This run uses the IHP SG13G2 PDK with a modified .lib file. The gates' delay, capacitance and power values were changed, so the results differ from those of the original IHP SG13G2. The other PDK files (.lef, .gds, wire RC) are unchanged.

==> config.mk <==
export PLATFORM = ihp-sg13g2
export DESIGN_NAME = regfile_write_arbiter
export DESIGN_NICKNAME = d
export VERILOG_FILES = /design/src/rtl/regfile_write_arbiter_pkg.sv /design/src/rtl/regfile_write_arbiter_rr_priority_pick.sv /design/src/rtl/regfile_write_arbiter.sv
export SDC_FILE = /design/constraint.sdc
export NUM_CORES = 1
export LEC_CHECK = 0
export BUFFER_PORTS_ARGS = -buffer_cell sg13g2_buf_1
export CORE_ASPECT_RATIO = 1.25
export CORE_MARGIN = 20
export CORE_UTILIZATION = 35
export DETAILED_ROUTE_END_ITERATION = 6
export LIB_FILES = /design/modified/sg13g2_stdcell_typ_1p20V_25C.lib
export SLEW_MARGIN = 25
export SYNTH_ARGS = -nofsm -noshare
export SYNTH_HDL_FRONTEND = slang
export SYNTH_HIERARCHICAL = 1
export SYNTH_SLANG_ARGS = --single-unit
==> constraint.sdc <==
create_clock -name clock -period 5.45 [get_ports clock]
set_input_delay 0.545 -clock clock [delete_from_list [all_inputs] [get_ports clock]]
set_output_delay 0.545 -clock clock [all_outputs]
set_load 0.02 [all_outputs]
==> src/rtl/regfile_write_arbiter_pkg.sv <==
// rtl/regfile_write_arbiter_pkg.sv - shared constants for the regfile write-port arbiter
package regfile_write_arbiter_pkg;

  localparam int ARF_ADDR_WIDTH = 5;
  localparam int ARF_DATA_WIDTH = 32;
  localparam int GRANT_ID_W     = 3;

  localparam int REQ_CPU = 0;

  // Registers the regfile reserves for peripheral writers
  localparam int PERIPH_REG_FIRST = 24;
  localparam int PERIPH_REG_LAST  = 29;

endpackage

==> src/rtl/regfile_write_arbiter_rr_priority_pick.sv <==
// rtl/regfile_write_arbiter_rr_priority_pick.sv - rotate-and-priority-encode over peripheral requesters
module rr_priority_pick
  import regfile_write_arbiter_pkg::*;
#(
  parameter int N = 3
) (
  input  logic [N-1:0]            valid,
  input  logic [GRANT_ID_W-1:0]   ptr,
  output logic [N-1:0]            onehot,
  output logic                    found
);

  // Bit j of valid/onehot is requester j+1; ptr is a requester index in 1..N
  always_comb begin
    int start;
    int idx;
    onehot = '0;
    found  = 1'b0;
    start  = int'(ptr) - 1;
    idx    = 0;
    for (int i = 0; i < N; i++) begin
      idx = (start + i) % N;
      if (!found && valid[idx]) begin
        onehot[idx] = 1'b1;
        found       = 1'b1;
      end
    end
  end

endmodule

==> src/rtl/regfile_write_arbiter.sv <==
// rtl/regfile_write_arbiter.sv - shares the regfile write port: CPU priority, peripherals round-robin with anti-starvation
module regfile_write_arbiter
  import regfile_write_arbiter_pkg::*;
#(
  parameter int NUM_REQ      = 4,
  parameter int ADDR_WIDTH   = ARF_ADDR_WIDTH,
  parameter int DATA_WIDTH   = ARF_DATA_WIDTH,
  parameter int STARVE_LIMIT = 8
) (
  input  logic                          clock,
  input  logic                          ctrl_reset,
  input  logic [NUM_REQ-1:0]            req_valid,
  input  logic [NUM_REQ*ADDR_WIDTH-1:0] req_reg,
  input  logic [NUM_REQ*DATA_WIDTH-1:0] req_data,
  output logic [NUM_REQ-1:0]            req_ready,
  output logic                          ctrl_writeEnable,
  output logic [ADDR_WIDTH-1:0]         ctrl_writeReg,
  output logic [DATA_WIDTH-1:0]         data_writeReg,
  output logic [GRANT_ID_W-1:0]         grant_id,
  output logic                          starve_active
);

  localparam int NP = NUM_REQ - 1;
  localparam int CW = $clog2(STARVE_LIMIT + 1);

  logic [NP-1:0]          periph_valid;
  logic [NP-1:0]          pick_onehot;
  logic                   pick_found;
  logic                   any_periph;
  logic                   starve_hit;
  logic [NUM_REQ-1:0]     grant;
  logic                   periph_win;
  logic                   any_grant;
  logic [GRANT_ID_W-1:0]  sel_idx;
  logic [ADDR_WIDTH-1:0]  sel_reg;
  logic [DATA_WIDTH-1:0]  sel_data;

  logic [GRANT_ID_W-1:0]  rr_ptr_q, rr_ptr_d;
  logic [CW-1:0]          starve_cnt_q, starve_cnt_d;
  logic                   we_q, we_d;
  logic [ADDR_WIDTH-1:0]  wreg_q, wreg_d;
  logic [DATA_WIDTH-1:0]  wdata_q, wdata_d;
  logic [GRANT_ID_W-1:0]  grant_id_q, grant_id_d;
  logic                   starve_active_q, starve_active_d;

  assign periph_valid = req_valid[NUM_REQ-1:1];
  assign any_periph   = |periph_valid;
  assign starve_hit   = (starve_cnt_q == CW'(STARVE_LIMIT)) && any_periph;

  rr_priority_pick #(.N(NP)) u_pick (
    .valid  (periph_valid),
    .ptr    (rr_ptr_q),
    .onehot (pick_onehot),
    .found  (pick_found)
  );

  always_comb begin
    grant      = '0;
    periph_win = 1'b0;
    if (!ctrl_reset) begin
      if (starve_hit) begin
        grant[NUM_REQ-1:1] = pick_onehot;
        periph_win         = 1'b1;
      end else if (req_valid[REQ_CPU]) begin
        grant[REQ_CPU] = 1'b1;
      end else if (pick_found) begin
        grant[NUM_REQ-1:1] = pick_onehot;
        periph_win         = 1'b1;
      end
    end
  end

  assign req_ready = grant;
  assign any_grant = |grant;

  always_comb begin
    sel_idx  = '0;
    sel_reg  = '0;
    sel_data = '0;
    for (int i = 0; i < NUM_REQ; i++) begin
      if (grant[i]) begin
        sel_idx  = GRANT_ID_W'(i);
        sel_reg  = req_reg[i*ADDR_WIDTH +: ADDR_WIDTH];
        sel_data = req_data[i*DATA_WIDTH +: DATA_WIDTH];
      end
    end
  end

  always_comb begin
    rr_ptr_d        = rr_ptr_q;
    starve_cnt_d    = starve_cnt_q;
    we_d            = any_grant && (sel_reg != '0);
    wreg_d          = wreg_q;
    wdata_d         = wdata_q;
    grant_id_d      = grant_id_q;
    starve_active_d = starve_hit;

    if (periph_win) begin
      rr_ptr_d = (sel_idx == GRANT_ID_W'(NUM_REQ - 1)) ? GRANT_ID_W'(1) : sel_idx + GRANT_ID_W'(1);
    end

    // The counter only tracks CPU wins that actually blocked a waiting peripheral
    if (periph_win || !any_periph) begin
      starve_cnt_d = '0;
    end else if (grant[REQ_CPU] && (starve_cnt_q != CW'(STARVE_LIMIT))) begin
      starve_cnt_d = starve_cnt_q + CW'(1);
    end

    if (any_grant) begin
      wreg_d     = sel_reg;
      wdata_d    = sel_data;
      grant_id_d = sel_idx;
    end
  end

  always_ff @(posedge clock) begin
    if (ctrl_reset) begin
      rr_ptr_q        <= GRANT_ID_W'(1);
      starve_cnt_q    <= '0;
      we_q            <= 1'b0;
      wreg_q          <= '0;
      wdata_q         <= '0;
      grant_id_q      <= '0;
      starve_active_q <= 1'b0;
    end else begin
      rr_ptr_q        <= rr_ptr_d;
      starve_cnt_q    <= starve_cnt_d;
      we_q            <= we_d;
      wreg_q          <= wreg_d;
      wdata_q         <= wdata_d;
      grant_id_q      <= grant_id_d;
      starve_active_q <= starve_active_d;
    end
  end

  assign ctrl_writeEnable = we_q;
  assign ctrl_writeReg    = wreg_q;
  assign data_writeReg    = wdata_q;
  assign grant_id         = grant_id_q;
  assign starve_active    = starve_active_q;

endmodule

==> ihp-sg13g2_excerpts/config.mk <==
# From ihp-sg13g2/config.mk (excerpt)
# A value set with ?= is a default, which the design's own settings replace.
export DONT_USE_CELLS += \
sg13g2_lgcp_1 \
sg13g2_sighold \
sg13g2_slgcp_1 \
sg13g2_dfrbp_2
export MIN_ROUTING_LAYER    ?= Metal2
export MAX_ROUTING_LAYER    ?= Metal5
==> ihp-sg13g2_excerpts/tech.lef <==
# From ihp-sg13g2/lef/sg13g2_tech.lef (excerpt)
LAYER Metal1
  TYPE ROUTING ;
  DIRECTION HORIZONTAL ;
  PITCH 0.42 ;
  WIDTH 0.16 ;
END Metal1
LAYER Metal2
  TYPE ROUTING ;
  DIRECTION VERTICAL ;
  PITCH 0.48 ;
  WIDTH 0.20 ;
END Metal2
LAYER Metal3
  TYPE ROUTING ;
  DIRECTION HORIZONTAL ;
  PITCH 0.42 ;
  WIDTH 0.20 ;
END Metal3
LAYER Metal4
  TYPE ROUTING ;
  DIRECTION VERTICAL ;
  PITCH 0.48 ;
  WIDTH 0.20 ;
END Metal4
LAYER Metal5
  TYPE ROUTING ;
  DIRECTION HORIZONTAL ;
  PITCH 0.42 ;
  WIDTH 0.20 ;
END Metal5
# From ihp-sg13g2/lef/sg13g2_stdcell.lef (excerpt)
SITE CoreSite
  CLASS CORE ;
  SIZE 0.48 BY 3.78 ;
END CoreSite
==> ihp-sg13g2_excerpts/setRC.tcl <==
# From ihp-sg13g2/setRC.tcl (excerpt)
# Resistance in kohm and capacitance in pF, per um of wire. Final timing uses extracted values instead.
set_layer_rc -layer Metal2 -resistance 2.53519E-03 -capacitance 1.69121E-04
set_layer_rc -layer Metal3 -resistance 1.54329E-03 -capacitance 1.82832E-04
set_layer_rc -layer Metal4 -resistance 6.31424E-04 -capacitance 1.66454E-04
set_layer_rc -layer Metal5 -resistance 6.84051E-04 -capacitance 8.57431E-05
set_wire_rc -signal -resistance 2.07259E-03 -capacitance 1.73072E-04
set_wire_rc -clock -resistance 2.48603E-03 -capacitance 1.44812E-04
==> ihp-sg13g2_excerpts/modified/cells.lib <==
/* modified .lib: these are not the original PDK's values */
/* An excerpt, not the whole library; the values are the modified ones that the flow read. Cells:
   for some kinds of gate, the type with the most total area after synthesis of run 1. Some cells of
   the worst setup path after synthesis of run 1 are included. Some of that path's arcs have their
   delay table, with only the index points near the path's slews and loads. The other tables are
   samples, cut to their first index points. Everything else is left out. */
/* /design/modified/sg13g2_stdcell_typ_1p20V_25C.lib (modified) */
library (sg13g2_stdcell_typ_1p20V_25C) {
  delay_model : table_lookup;
  capacitive_load_unit (1,pf);
  leakage_power_unit : "1pW";
  time_unit : "1ns";
  voltage_unit : "1V";
  nom_voltage : 1.2;
  power_lut_template (POWER_7x7ds1) {
    variable_1 : input_transition_time;
    variable_2 : total_output_net_capacitance;
  }
  lu_table_template (TIMING_DELAY_7x7ds1) {
    variable_1 : input_net_transition;
    variable_2 : total_output_net_capacitance;
  }
  power_lut_template (passive_POWER_7x1ds1) {
    variable_1 : input_transition_time;
  }
  cell (sg13g2_a21oi_1) {
    area : 9.072;
    cell_leakage_power : 107.608;
    pin (Y) {
      direction : "output";
      function : "!((A1*A2)+B1)";
      timing () {
        related_pin : "A1";
        timing_sense : negative_unate;
        timing_type : combinational;
        cell_fall (TIMING_DELAY_7x7ds1) {
          index_1 ("0.174, 0.3294");
          index_2 ("0.001, 0.0234, 0.039");
          values ( \
            "0.134643, 0.330516, 0.436223", \
            "0.173794, 0.421216, 0.54434" \
          );
        }
      }
      internal_power () {
        related_pin : "B1";
        rise_power (POWER_7x7ds1) {
          index_1 ("0.0186, 0.0966, 0.174");
          index_2 ("0.001, 0.0234, 0.039");
          values ( \
            "0.00251345, 0.00301494, 0.00296867", \
            "0.00244683, 0.00273601, 0.00278984", \
            "0.00261942, 0.00265021, 0.0027169" \
          );
        }
      }
    }
    pin (A1) {
      direction : "input";
      capacitance : 0.00421949;
      rise_capacitance : 0.00418029;
      fall_capacitance : 0.00425869;
    }
    pin (A2) {
      direction : "input";
      capacitance : 0.00426929;
      rise_capacitance : 0.00433415;
      fall_capacitance : 0.00420442;
    }
    pin (B1) {
      direction : "input";
      capacitance : 0.00402961;
      rise_capacitance : 0.00412832;
      fall_capacitance : 0.00393091;
    }
  }
  cell (sg13g2_and2_1) {
    area : 9.072;
    cell_leakage_power : 89.4465;
    pin (X) {
      direction : "output";
      function : "(A*B)";
      timing () {
        related_pin : "A";
        timing_sense : positive_unate;
        timing_type : combinational;
        cell_rise (TIMING_DELAY_7x7ds1) {
          index_1 ("0.0186, 0.0966, 0.174");
          index_2 ("0.001, 0.0234");
          values ( \
            "0.0908276, 0.185062", \
            "0.134927, 0.230496", \
            "0.163867, 0.260567" \
          );
        }
      }
    }
    pin (A) {
      direction : "input";
      capacitance : 0.00315277;
      rise_capacitance : 0.00315502;
      fall_capacitance : 0.00315052;
    }
    pin (B) {
      direction : "input";
      capacitance : 0.00314479;
      rise_capacitance : 0.00321098;
      fall_capacitance : 0.0030786;
    }
  }
  cell (sg13g2_buf_2) {
    area : 9.072;
    pin (X) {
      direction : "output";
      function : "A";
      timing () {
        related_pin : "A";
        timing_sense : positive_unate;
        timing_type : combinational;
        cell_rise (TIMING_DELAY_7x7ds1) {
          index_1 ("0.174, 0.3294");
          index_2 ("0.001, 0.0468");
          values ( \
            "0.122442, 0.198046", \
            "0.158904, 0.238906" \
          );
        }
      }
    }
    pin (A) {
      direction : "input";
      capacitance : 0.00280261;
      rise_capacitance : 0.00284941;
      fall_capacitance : 0.00275581;
    }
  }
  cell (sg13g2_buf_8) {
    area : 23.5872;
    cell_leakage_power : 547.225;
    pin (X) {
      direction : "output";
      function : "A";
    }
    pin (A) {
      direction : "input";
      capacitance : 0.00916538;
      rise_capacitance : 0.00931847;
      fall_capacitance : 0.00901231;
    }
  }
  cell (sg13g2_dfrbpq_1) {
    area : 48.9888;
    cell_leakage_power : 418.623;
    pin (Q) {
      direction : "output";
      function : "IQ";
      timing () {
        related_pin : "CLK";
        timing_sense : non_unate;
        timing_type : rising_edge;
        cell_rise (TIMING_DELAY_7x7ds1) {
          index_1 ("0.0186, 0.0966, 0.174");
          index_2 ("0.001, 0.0234");
          values ( \
            "0.234468, 0.332334", \
            "0.290824, 0.389553", \
            "0.329328, 0.427875" \
          );
        }
      }
    }
    pin (CLK) {
      direction : "input";
      capacitance : 0.00396064;
      rise_capacitance : 0.00424617;
      fall_capacitance : 0.00362752;
      internal_power () {
        rise_power (passive_POWER_7x1ds1) {
          index_1 ("0.0186, 0.0966, 0.174");
          values ( \
            "0.00905838, 0.00874161, 0.00876326" \
          );
        }
      }
    }
    pin (D) {
      direction : "input";
      capacitance : 0.00203006;
      rise_capacitance : 0.00201563;
      fall_capacitance : 0.0020445;
    }
    pin (RESET_B) {
      direction : "input";
      capacitance : 0.00727392;
      rise_capacitance : 0.00728812;
      fall_capacitance : 0.00726208;
    }
    ff (IQ,IQN) {
      clear : "RESET_B'";
      clocked_on : "CLK";
      next_state : "D";
    }
  }
  cell (sg13g2_inv_1) {
    area : 5.4432;
    cell_leakage_power : 35.9118;
    pin (Y) {
      direction : "output";
      function : "!(A)";
      timing () {
        related_pin : "A";
        timing_sense : negative_unate;
        timing_type : combinational;
        cell_fall (TIMING_DELAY_7x7ds1) {
          index_1 ("0.0966, 0.174, 0.3294");
          index_2 ("0.001, 0.0234, 0.039");
          values ( \
            "0.0341284, 0.101351, 0.133715", \
            "0.0433498, 0.13063, 0.168708", \
            "0.0550126, 0.174442, 0.223564" \
          );
        }
      }
    }
    pin (A) {
      direction : "input";
      capacitance : 0.00341227;
      rise_capacitance : 0.00347385;
      fall_capacitance : 0.00335069;
    }
  }
  cell (sg13g2_nand3_1) {
    area : 9.072;
    cell_leakage_power : 45.3361;
    pin (Y) {
      direction : "output";
      function : "!(A*B*C)";
      timing () {
        related_pin : "A";
        timing_sense : negative_unate;
        timing_type : combinational;
        cell_rise (TIMING_DELAY_7x7ds1) {
          index_1 ("0.0186, 0.0966, 0.174");
          index_2 ("0.001, 0.0234, 0.039");
          values ( \
            "0.0222882, 0.0777669, 0.115385", \
            "0.042886, 0.11516, 0.153987", \
            "0.053107, 0.144875, 0.188177" \
          );
        }
      }
    }
    pin (A) {
      direction : "input";
      capacitance : 0.00302376;
      rise_capacitance : 0.00306153;
      fall_capacitance : 0.00298599;
    }
    pin (B) {
      direction : "input";
      capacitance : 0.00315996;
      rise_capacitance : 0.00327066;
      fall_capacitance : 0.00304927;
    }
    pin (C) {
      direction : "input";
      capacitance : 0.00312813;
      rise_capacitance : 0.00325526;
      fall_capacitance : 0.00300099;
    }
  }
  cell (sg13g2_nor2b_1) {
    area : 9.072;
    cell_leakage_power : 113.324;
    pin (Y) {
      direction : "output";
      function : "!(A+!B_N)";
      timing () {
        related_pin : "A";
        timing_sense : negative_unate;
        timing_type : combinational;
        cell_rise (TIMING_DELAY_7x7ds1) {
          index_1 ("0.0186, 0.0966, 0.174");
          index_2 ("0.001, 0.0234");
          values ( \
            "0.049804, 0.237004", \
            "0.0821383, 0.286738", \
            "0.099569, 0.333891" \
          );
        }
      }
    }
    pin (A) {
      direction : "input";
      capacitance : 0.00304042;
      rise_capacitance : 0.00311728;
      fall_capacitance : 0.00296356;
    }
    pin (B_N) {
      direction : "input";
      capacitance : 0.00235657;
      rise_capacitance : 0.00238798;
      fall_capacitance : 0.00232517;
    }
  }
  cell (sg13g2_o21ai_1) {
    area : 9.072;
    cell_leakage_power : 59.5208;
    pin (Y) {
      direction : "output";
      function : "!((A1+A2)*B1)";
      timing () {
        related_pin : "A2";
        timing_sense : negative_unate;
        timing_type : combinational;
        cell_rise (TIMING_DELAY_7x7ds1) {
          index_1 ("0.0186, 0.0966, 0.174, 0.3294");
          index_2 ("0.001, 0.0234");
          values ( \
            "0.0877257, 0.324546", \
            "0.131846, 0.377988", \
            "0.162813, 0.430193", \
            "0.207489, 0.527238" \
          );
        }
      }
      internal_power () {
        related_pin : "B1";
        rise_power (POWER_7x7ds1) {
          index_1 ("0.0186, 0.0966, 0.174");
          index_2 ("0.001, 0.0234");
          values ( \
            "0.00146722, 0.00191215", \
            "0.00133435, 0.00170767", \
            "0.00146281, 0.00158234" \
          );
        }
      }
    }
    pin (A1) {
      direction : "input";
      capacitance : 0.00441673;
      rise_capacitance : 0.00453808;
      fall_capacitance : 0.00429539;
    }
    pin (A2) {
      direction : "input";
      capacitance : 0.00437619;
      rise_capacitance : 0.00462108;
      fall_capacitance : 0.00413129;
    }
    pin (B1) {
      direction : "input";
      capacitance : 0.00420462;
      rise_capacitance : 0.0043225;
      fall_capacitance : 0.00408673;
    }
  }
  cell (sg13g2_or3_1) {
    area : 12.7008;
    cell_leakage_power : 110.95;
    pin (X) {
      direction : "output";
      function : "(A+B+C)";
      timing () {
        related_pin : "A";
        timing_sense : positive_unate;
        timing_type : combinational;
        cell_rise (TIMING_DELAY_7x7ds1) {
          index_1 ("0.0186, 0.0966, 0.174");
          index_2 ("0.001, 0.0234");
          values ( \
            "0.0697209, 0.142773", \
            "0.113877, 0.187355", \
            "0.143898, 0.218555" \
          );
        }
      }
    }
    pin (A) {
      direction : "input";
      capacitance : 0.00246452;
      rise_capacitance : 0.00247457;
      fall_capacitance : 0.00245448;
    }
    pin (B) {
      direction : "input";
      capacitance : 0.00240125;
      rise_capacitance : 0.00243616;
      fall_capacitance : 0.00236634;
    }
    pin (C) {
      direction : "input";
      capacitance : 0.00228293;
      rise_capacitance : 0.00237442;
      fall_capacitance : 0.00219144;
    }
  }
  cell (sg13g2_tiehi) {
    area : 7.2576;
    cell_leakage_power : 28.4524;
    pin (L_HI) {
      direction : "output";
      function : "1";
    }
  }
  cell (sg13g2_xor2_1) {
    area : 14.5152;
    cell_leakage_power : 170.032;
    pin (X) {
      direction : "output";
      function : "(A^B)";
      timing () {
        related_pin : "A";
        timing_sense : non_unate;
        timing_type : combinational;
        cell_rise (TIMING_DELAY_7x7ds1) {
          index_1 ("0.0186, 0.0966");
          index_2 ("0.001, 0.0234");
          values ( \
            "0.0622498, 0.202107", \
            "0.09258, 0.237193" \
          );
        }
      }
    }
    pin (A) {
      direction : "input";
      capacitance : 0.00580272;
      rise_capacitance : 0.00587179;
      fall_capacitance : 0.00573365;
    }
    pin (B) {
      direction : "input";
      capacitance : 0.00518697;
      rise_capacitance : 0.00526894;
      fall_capacitance : 0.00510499;
    }
  }
}
Results with the modified .lib:
Cells and area after synthesis of run 1, for the excerpt's cell types
{"lib_cell": "dfrbpq_1", "n": 47, "area_um2": 2302.5}
{"lib_cell": "o21ai_1", "n": 111, "area_um2": 1007.0}
{"lib_cell": "a21oi_1", "n": 75, "area_um2": 680.4}
{"lib_cell": "nand3_1", "n": 38, "area_um2": 344.7}
{"lib_cell": "nor2b_1", "n": 35, "area_um2": 317.5}
{"lib_cell": "buf_8", "n": 12, "area_um2": 283.0}
{"lib_cell": "buf_2", "n": 13, "area_um2": 117.9}
{"lib_cell": "and2_1", "n": 8, "area_um2": 72.6}
{"lib_cell": "inv_1", "n": 8, "area_um2": 43.5}
{"lib_cell": "xor2_1", "n": 3, "area_um2": 43.5}
{"lib_cell": "or3_1", "n": 1, "area_um2": 12.7}
{"lib_cell": "tiehi", "n": 1, "area_um2": 7.3}
{"lib_cell": "other types (22)", "n": 137, "area_um2": 1538.9}
{"lib_cell": "total", "n": 489, "area_um2": 6771.6}

Worst setup path after synthesis of run 1, arc by arc
No wires, ideal clock.
{"block": "synth_launch", "path_type": "input to register", "input_arrival_ns": 0.5450}
{"lib_cell": "a22oi_1", "pins": "A1 to Y", "edges": "fall to rise", "input_slew_ns": 0.0000, "load_pF": 0.0035, "arc_delay_ns": 0.0958}
{"lib_cell": "inv_1", "pins": "A to Y", "edges": "rise to fall", "input_slew_ns": 0.1033, "load_pF": 0.0042, "arc_delay_ns": 0.0448}
{"lib_cell": "a21oi_1", "pins": "A2 to Y", "edges": "fall to rise", "input_slew_ns": 0.0303, "load_pF": 0.0146, "arc_delay_ns": 0.2158}
{"lib_cell": "buf_2", "pins": "A to X", "edges": "rise to rise", "input_slew_ns": 0.2323, "load_pF": 0.0345, "arc_delay_ns": 0.1926}
{"lib_cell": "dlygate4sd2_1", "pins": "A to X", "edges": "rise to rise", "input_slew_ns": 0.0880, "load_pF": 0.0418, "arc_delay_ns": 0.3314}
{"lib_cell": "a21oi_1", "pins": "A1 to Y", "edges": "rise to fall", "input_slew_ns": 0.1852, "load_pF": 0.0041, "arc_delay_ns": 0.1654}
{"lib_cell": "o21ai_1", "pins": "A2 to Y", "edges": "fall to rise", "input_slew_ns": 0.1129, "load_pF": 0.0044, "arc_delay_ns": 0.1769}
{"lib_cell": "a22oi_1", "pins": "B1 to Y", "edges": "rise to fall", "input_slew_ns": 0.1398, "load_pF": 0.0042, "arc_delay_ns": 0.1396}
{"lib_cell": "a21oi_1", "pins": "A2 to Y", "edges": "fall to rise", "input_slew_ns": 0.1131, "load_pF": 0.0020, "arc_delay_ns": 0.1442}
{"block": "synth_capture", "arrival_time_ns": 2.0515, "required_time_ns": 5.2429, "slack_ns": 3.1914}

Results with the modified .lib:
==> summary.md, run 1 <==
| Metric | Value |
|---|---|
| Maximum VDD drop | `0.00199 V` |
| Die X-Extent | `164 um` |
| Endpoint type of the worst setup path | `register` |
| Max-fanout violation count | `0` |
| Core footprint | `18700 um^2` |
| Ports | `200` |
| Relative slew slack | `0.772` |
| CP Launch Type | `register` |
| Routed Wire Length | `20.6 mm` |
| Synth top area share | `0.340` |
| Vias post-DR | `4359` |
| Global-route wire length before repair | `30.5 mm` |
| Static Leak | `355 nW` |
| Worst path max stage delay | `440 ps` |
| Post-cts gate resize count | `0` |
| Syn avg cell area | `13.9 um^2` |
| Avg WL per Cell | `27.2 um` |
| CP max stage cell | `nor2_1` |
| Critical Path Fanout Max | `8` |
| Status | `completed` |
| CTS tree | `built` |
| Final period utilization | `0.582` |
| Critical path's most frequent cell | `buf_1` |
| Share of cells above drive strength 1 | `0.0251` |
| Endpoints failing hold | `0` |
| CTS Buf Count | `9` |
| Crit Path Class | `reg2reg` |
| Sink Count | `47` |
| Fin crit period | `3170 ps` |
| Die Ht | `196 um` |
| Metal4 WL | `732 um` |
| PortBufs | `198` |
| Clock skew | `3.63 ps` |
| Final Setup Violations | `0` |
| Clock latency on the worst-skew pair | `190 ps` |
| Post-synthesis sequential area ratio | `0.340` |
| Reg clk slew, reported paths | `30 ps` |
| DP Cell Count | `746` |
| Final core occ | `0.448` |
| Slew Viols, Final | `0` |
| Hold WC Path Type | `reg2reg` |
| GPL Wtd Cong | `0.606` |
| Post-CTS Hold Fix Bufs | `0` |
| DRC | `0` |
| Largest net degree at the start of global routing | `9` |
| Vias in the first global route | `4459` |
| Initial core utilization | `0.362` |
| Non-filler cells, final | `756` |
| Setup TNS | `0 ps` |
| Cell Area, Synth | `6770 um^2` |
| Area contributors post-synth | `dfrbpq_1, o21ai_1, a21oi_1` |
| RSZ-0062 raised after global routing | `false` |
| H-tree depth | `3` |
| Post-DRT Antenna Nets | `0` |
| Crit path cell chain | `buf_1 -> a21oi_1 -> a221oi_1 -> nor2_1 -> or2_1 -> nand2b_1 -> o21ai_1 -> nand2_2 -> buf_1 -> buf_1 -> buf_1 -> o21ai_1 -> a21oi_1` |
| #FFs+latches synth | `47` |
| Fmax | `0.315 GHz` |
| # rows | `40` |
| GRT Overall Usage | `0.0844` |
| Highest routed layer | `Metal5` |
| Initial antenna violation count | `0` |
| Max clock buf depth | `2` |
| DP HPWL | `17.7 mm` |
| DR pass1 iterations | `4` |
| Num tapcells | `0` |
| Required @ worst endpoint | `5430 ps` |
| Netlist cell types | `34` |
| Die area | `32200 um^2` |
| 1st-iter DRT viols | `213` |
| Number of diodes | `0` |
| Yosys Warn Count | `4` |
| Area Growth Syn to Fin | `23.8%` |
| Grt total ovfl | `0` |
| Critical Path AT | `3160 ps` |
| Mapped Cells | `489` |
| Metal3 wire len | `9.37 mm` |
| Nets@finish | `911` |
| Worst-Margin Slew | `572 ps` |
| Postcts setup bufs | `0` |
| Final hold slack | `460 ps` |
| Max cap viols | `0` |
| Post-synth top area cell | `dfrbpq_1` |
| Root Driver | `buf_8` |
| Power per standard cell area | `102 nW/um^2` |
| Wire length on Metal2 | `10.4 mm` |
| Vias/cell | `5.77` |
[cells in the mapped netlist (all sizes together)]
library cell,n
a221oi,3
a22oi,41
nand4,2
and2,8
nand2,13
dlygate4sd1,2
a21oi,76
and3,1
o21ai,111
nor3,6
inv,9
a21o,4
xor2,3
tiehi,1
dlygate4sd2,9
tielo,1
or2,1
nand3,38
xnor2,2
dfrbpq,47
or3,1
nor2b,38
nor2,20
buf,45
nand2b,7
[routing by layer]
| metal | global-route usage | vias up |
|---|---|---|
| Metal2 | 0.207 | 1945 |
| Metal4 | 0.000688 | 6 |
| Metal5 | 0.00123 | - |
| Metal1 | - | 2274 |
| Metal3 | 0.136 | 134 |
[cell families (layout without fill, tap and decap cells)]
family	count (synthesis)	in the layout	share of synthesized area
AO/OA/AOI/OAI	235	235	0.331
AND/OR/NAND/NOR	135	135	0.177
buffers and inverters	65	281	0.139
flip-flops	47	47	0.340
XOR/XNOR	5	5	0.0107
other	2	53	0.00214
[worst paths after layout]
path | cells past startpoint | end | startpoint | slack [ps]
worst min register to register | 2 | grant_id[0] | grant_id[0] | 460
worst max-delay path | 13 | data_writeReg[17] | rr_ptr_q[1] | 2280
worst max register to register | 13 | data_writeReg[17] | rr_ptr_q[1] | 2280
worst min-delay path | 2 | grant_id[0] | grant_id[0] | 460
[placed cells by master (no fill, tap or decap), drive strengths merged]
cell and instances:
nor3 6, or3 1, a21o 4, inv 9, buf 272, xnor2 2
tielo 6, or2 1, nand2 13, dfrbpq 47, and2 8, nor2b 38
a221oi 3, tiehi 47, xor2 3, nor2 20, a22oi 41, a21oi 76
nand2b 7, nand4 2, o21ai 111, and3 1, nand3 38
[critical path, delay by kind of cell, from the launching register on]
family                 cells  cell delay, ps
buffers and inverters      4             850
DFF                        1             280
AOI/OAI and AO/OA          5             800
and+or+nand+nor            4            1020
[report_power, final]
group | switching, mW | internal (mW)
Combinational | 0.135 | 0.0688
Clock | 0.106 | 0.126
Sequential | 0.0104 | 0.410
Total | 0.251 | 0.605
[layout make-up]
class	instances	area, um^2
repair buffers	262	1900
clock buffers	10	227
inverters	9	54.4
multi-input cells	375	3520
flip-flops and latches	47	2300
fillers	1233	10300
tie cells	53	385
[state kept, by name, summed over array words and instances, names as in the netlist]
register / flops
ctrl_writeReg: 5
starve_active: 1
ctrl_writeEnable: 1
data_writeReg: 32
grant_id: 2
starve_cnt_q: 4
rr_ptr_q: 2
[metrics by stage]
stage	total power [mW]	area, um^2	setup slack, ps
after global routing	0.899	8390	1980
after global placement	0.625	8160	2230
after floorplan	0.568	7140	3190
final	0.856	8390	2280
after detailed placement	0.627	8160	2100
after CTS	0.864	8390	2290
Power figures use the tool's default switching activity.
==> inputs of run 2 (changes only) <==
==> constraint.sdc (replaced) <==
create_clock -name clock -period 3.2 [get_ports clock]
set_input_delay 0.32 -clock clock [delete_from_list [all_inputs] [get_ports clock]]
set_output_delay 0.32 -clock clock [all_outputs]
set_load 0.02 [all_outputs]
Results with the modified .lib:
==> run 2 against run 1 <==
Effect of this change: non-clock buffer count is 7 higher; clock skew fell by 0.65 ps; critical path depth is the same; largest power group unchanged; highest routed layer is now Metal4.
==> summary.md, run 2 (synthesis gave the netlist of run 1 again) <==
| Metric | Value |
|---|---|
| Status | `completed` |
| CP Launch Type | `register` |
| Final Setup Violations | `0 (unchanged)` |
| Relative slew slack | `0.703 (-0.0692)` |
| Vias/cell | `5.82 (+0.97%)` |
| Post-CTS Hold Fix Bufs | `0 (unchanged)` |
| Endpoints failing hold | `0 (unchanged)` |
| Min-Delay Path Depth | `2 (unchanged)` |
| Critical Path Fanout Max | `8 (unchanged)` |
| Max reg flops | `32 (unchanged)` |
| Endpoint type of the worst setup path | `register` |
| GRT Overall Usage | `0.0868 (+0.00240)` |
| DRC | `0 (unchanged)` |
| 1st-iter DRT viols | `293 (+38%)` |
| Post-cts gate resize count | `0 (unchanged)` |
| Setup WS pre-CTS | `374 ps (-1730 ps)` |
| Worst hold endpoint | `ctrl_writeReg[4]` |
| RSZ-0062 raised after global routing | `false` |
| Non-filler cells, final | `763 (+0.93%)` |
| Ports | `200 (unchanged)` |
| Metal4 WL | `676 um (-7.7%)` |
| Maximum VDD drop | `0.00319 V (+60%)` |
| H-tree depth | `3 (unchanged)` |
| RR Startpoint | `rr_ptr_q[1]` |
| Reg clk slew, reported paths | `30 ps (about the same)` |
| Routed Wire Length | `21.1 mm (+2.4%)` |
| Static Leak | `356 nW (about the same)` |
| Die Ht | `196 um (unchanged)` |
| Vias in the first global route | `4479 (+0.45%)` |
| Clock latency on the worst-skew pair | `190 ps (about the same)` |
| Initial antenna violation count | `0 (unchanged)` |
| Share of cells above drive strength 1 | `0.0354 (+0.0103)` |
| Nets@finish | `918 (+0.77%)` |
| Metal3 wire len | `9.69 mm (+3.4%)` |
| Wire length on Metal2 | `10.7 mm (+3.3%)` |
| Final instance area | `8450 um^2 (+0.78%)` |
| Fin crit period | `2910 ps (-268 ps)` |
| DR pass1 iterations | `5 (+1)` |
| Area Growth Syn to Fin | `24.8%` |
| # rows | `40 (unchanged)` |
| Worst R2R End | `data_writeReg[1]` |
| Critical path's most frequent cell | `o21ai_1` |
| Required @ worst endpoint | `3170 ps (-2260 ps)` |
| Die area | `32200 um^2 (unchanged)` |
| Filler cell count | `1215 (-1.5%)` |
| Commonest non-fill, non-tap cells in the layout | `buf_1, o21ai_1, a21oi_1` |
| Grt total ovfl | `0 (unchanged)` |
| Root Driver | `buf_8` |
| Max cap viols | `0 (unchanged)` |
| Max-fanout violation count | `0 (unchanged)` |
| Avg WL per Cell | `27.6 um (+1.5%)` |
| Crit Path Class | `reg2reg` |
| Die X-Extent | `164 um (unchanged)` |
| Worst path max stage delay | `440 ps (about the same)` |
| Largest net degree at the start of global routing | `9 (unchanged)` |
| DP Cell Count | `753 (+0.94%)` |
| Area post-placement | `8220 um^2 (+0.80%)` |
| Commonest non-fill, non-tap cell in the layout | `buf_1` |
| Slew Viols, Final | `0 (unchanged)` |
| Critical Path AT | `2880 ps (-280 ps)` |
| Crit path cell chain | `buf_1 -> nand2b_1 -> o21ai_1 -> o21ai_1 -> a21oi_1 -> or2_1 -> nand2b_1 -> o21ai_1 -> nand2_2 -> buf_2 -> buf_1 -> o21ai_1 -> a21oi_1` |
| CP max stage cell | `a21oi_1` |
| Hold path start | `ctrl_writeReg[4]` |
| Vias post-DR | `4442 (+1.9%)` |
| Max clock buf depth | `2 (unchanged)` |
| Final core occ | `0.451 (+0.00349)` |
| Postcts setup bufs | `0 (unchanged)` |
| CTS tree | `built` |
| Worst R2R Setup Slack | `290 ps (-1980 ps)` |
| Core footprint | `18700 um^2 (unchanged)` |
| Sink Count | `47 (unchanged)` |
| Post-DRT Antenna Nets | `0 (unchanged)` |
| Fmax | `0.344 GHz (+9.2%)` |
| Power per standard cell area | `173 nW/um^2 (+69%)` |
| Setup TNS | `0 ps (unchanged)` |
| Final Worst Setup Slack | `295 ps (-1980 ps)` |
| Worst Reg-to-Reg Cells | `13 (unchanged)` |
| Global-route wire length before repair | `31.4 mm (+2.8%)` |
| Worst-Margin Slew | `745 ps (+174 ps)` |
| Hold WC Path Type | `reg2reg` |
| Number of diodes | `0 (unchanged)` |
| Clock skew | `2.98 ps (-0.649 ps)` |
| CTS Buf Count | `9 (unchanged)` |
| GPL Wtd Cong | `0.617 (+1.7%)` |
| DP HPWL | `18.2 mm (+2.5%)` |
| Final period utilization | `0.908 (+0.326)` |
| Initial core utilization | `0.362 (unchanged)` |
| Num tapcells | `0 (unchanged)` |
| PortBufs | `198 (unchanged)` |
[run 2: cell types whose count changed in the layout (fill, tap and decap cells not counted)]
cell / change
buf_2: +8
buf_1: -1
[run 2: layout make-up]
class	count	area (um^2)	share of cell area
clock buffer	10	227	0.0268
inverter	9	54.4	0.00644
multi-input combinational	375	3520	0.416
sequential	47	2300	0.272
tie	53	385	0.0455
timing repair buffer	269	1970	0.233
[run 2: worst max-delay path by stage]
stage	startpoint	depth (start not counted)	to	slack, ps
2_1_floorplan	rr_ptr_q[0]	10	data_writeReg[10]	950
3_3_place_gp	rr_ptr_q[1]	13	data_writeReg[13]	430
3_5_place_dp	rr_ptr_q[1]	13	data_writeReg[1]	370
4_1_cts	rr_ptr_q[1]	13	data_writeReg[1]	340
5_1_grt	rr_ptr_q[0]	9	data_writeReg[26]	100
6_report	rr_ptr_q[1]	13	data_writeReg[1]	290
[run 2: critical path, delay by kind of cell (launching register included)]
| kind | cells | cell delay [ps] |
|---|---|---|
| buf+inv | 3 | 590 |
| flops | 1 | 320 |
| compound gates | 6 | 1160 |
| simple gates | 4 | 620 |
[run 2: metrics by stage]
step | hold WS (ps) | power (mW)
after global routing | 487 | 1.54
after CTS | 466 | 1.48
after floorplan | 474 | 0.968
final | 461 | 1.46
after global placement | 450 | 1.07
after detailed placement | 450 | 1.08
[run 2: per-layer routing]
metal / track usage / vias up / part of all wire
Metal1: - / 2290 / -
Metal2: 0.214 / 2005 / 0.51
Metal3: 0.140 / 147 / 0.46
Metal4: 0.000688 / 0 / 0.032
Metal5: 0 / - / 0
[run 2: where the power goes]
part           internal [mW]  switching (mW)
clock network          0.214           0.177
registers              0.699          0.0190
logic                  0.120           0.231
total                   1.03           0.428
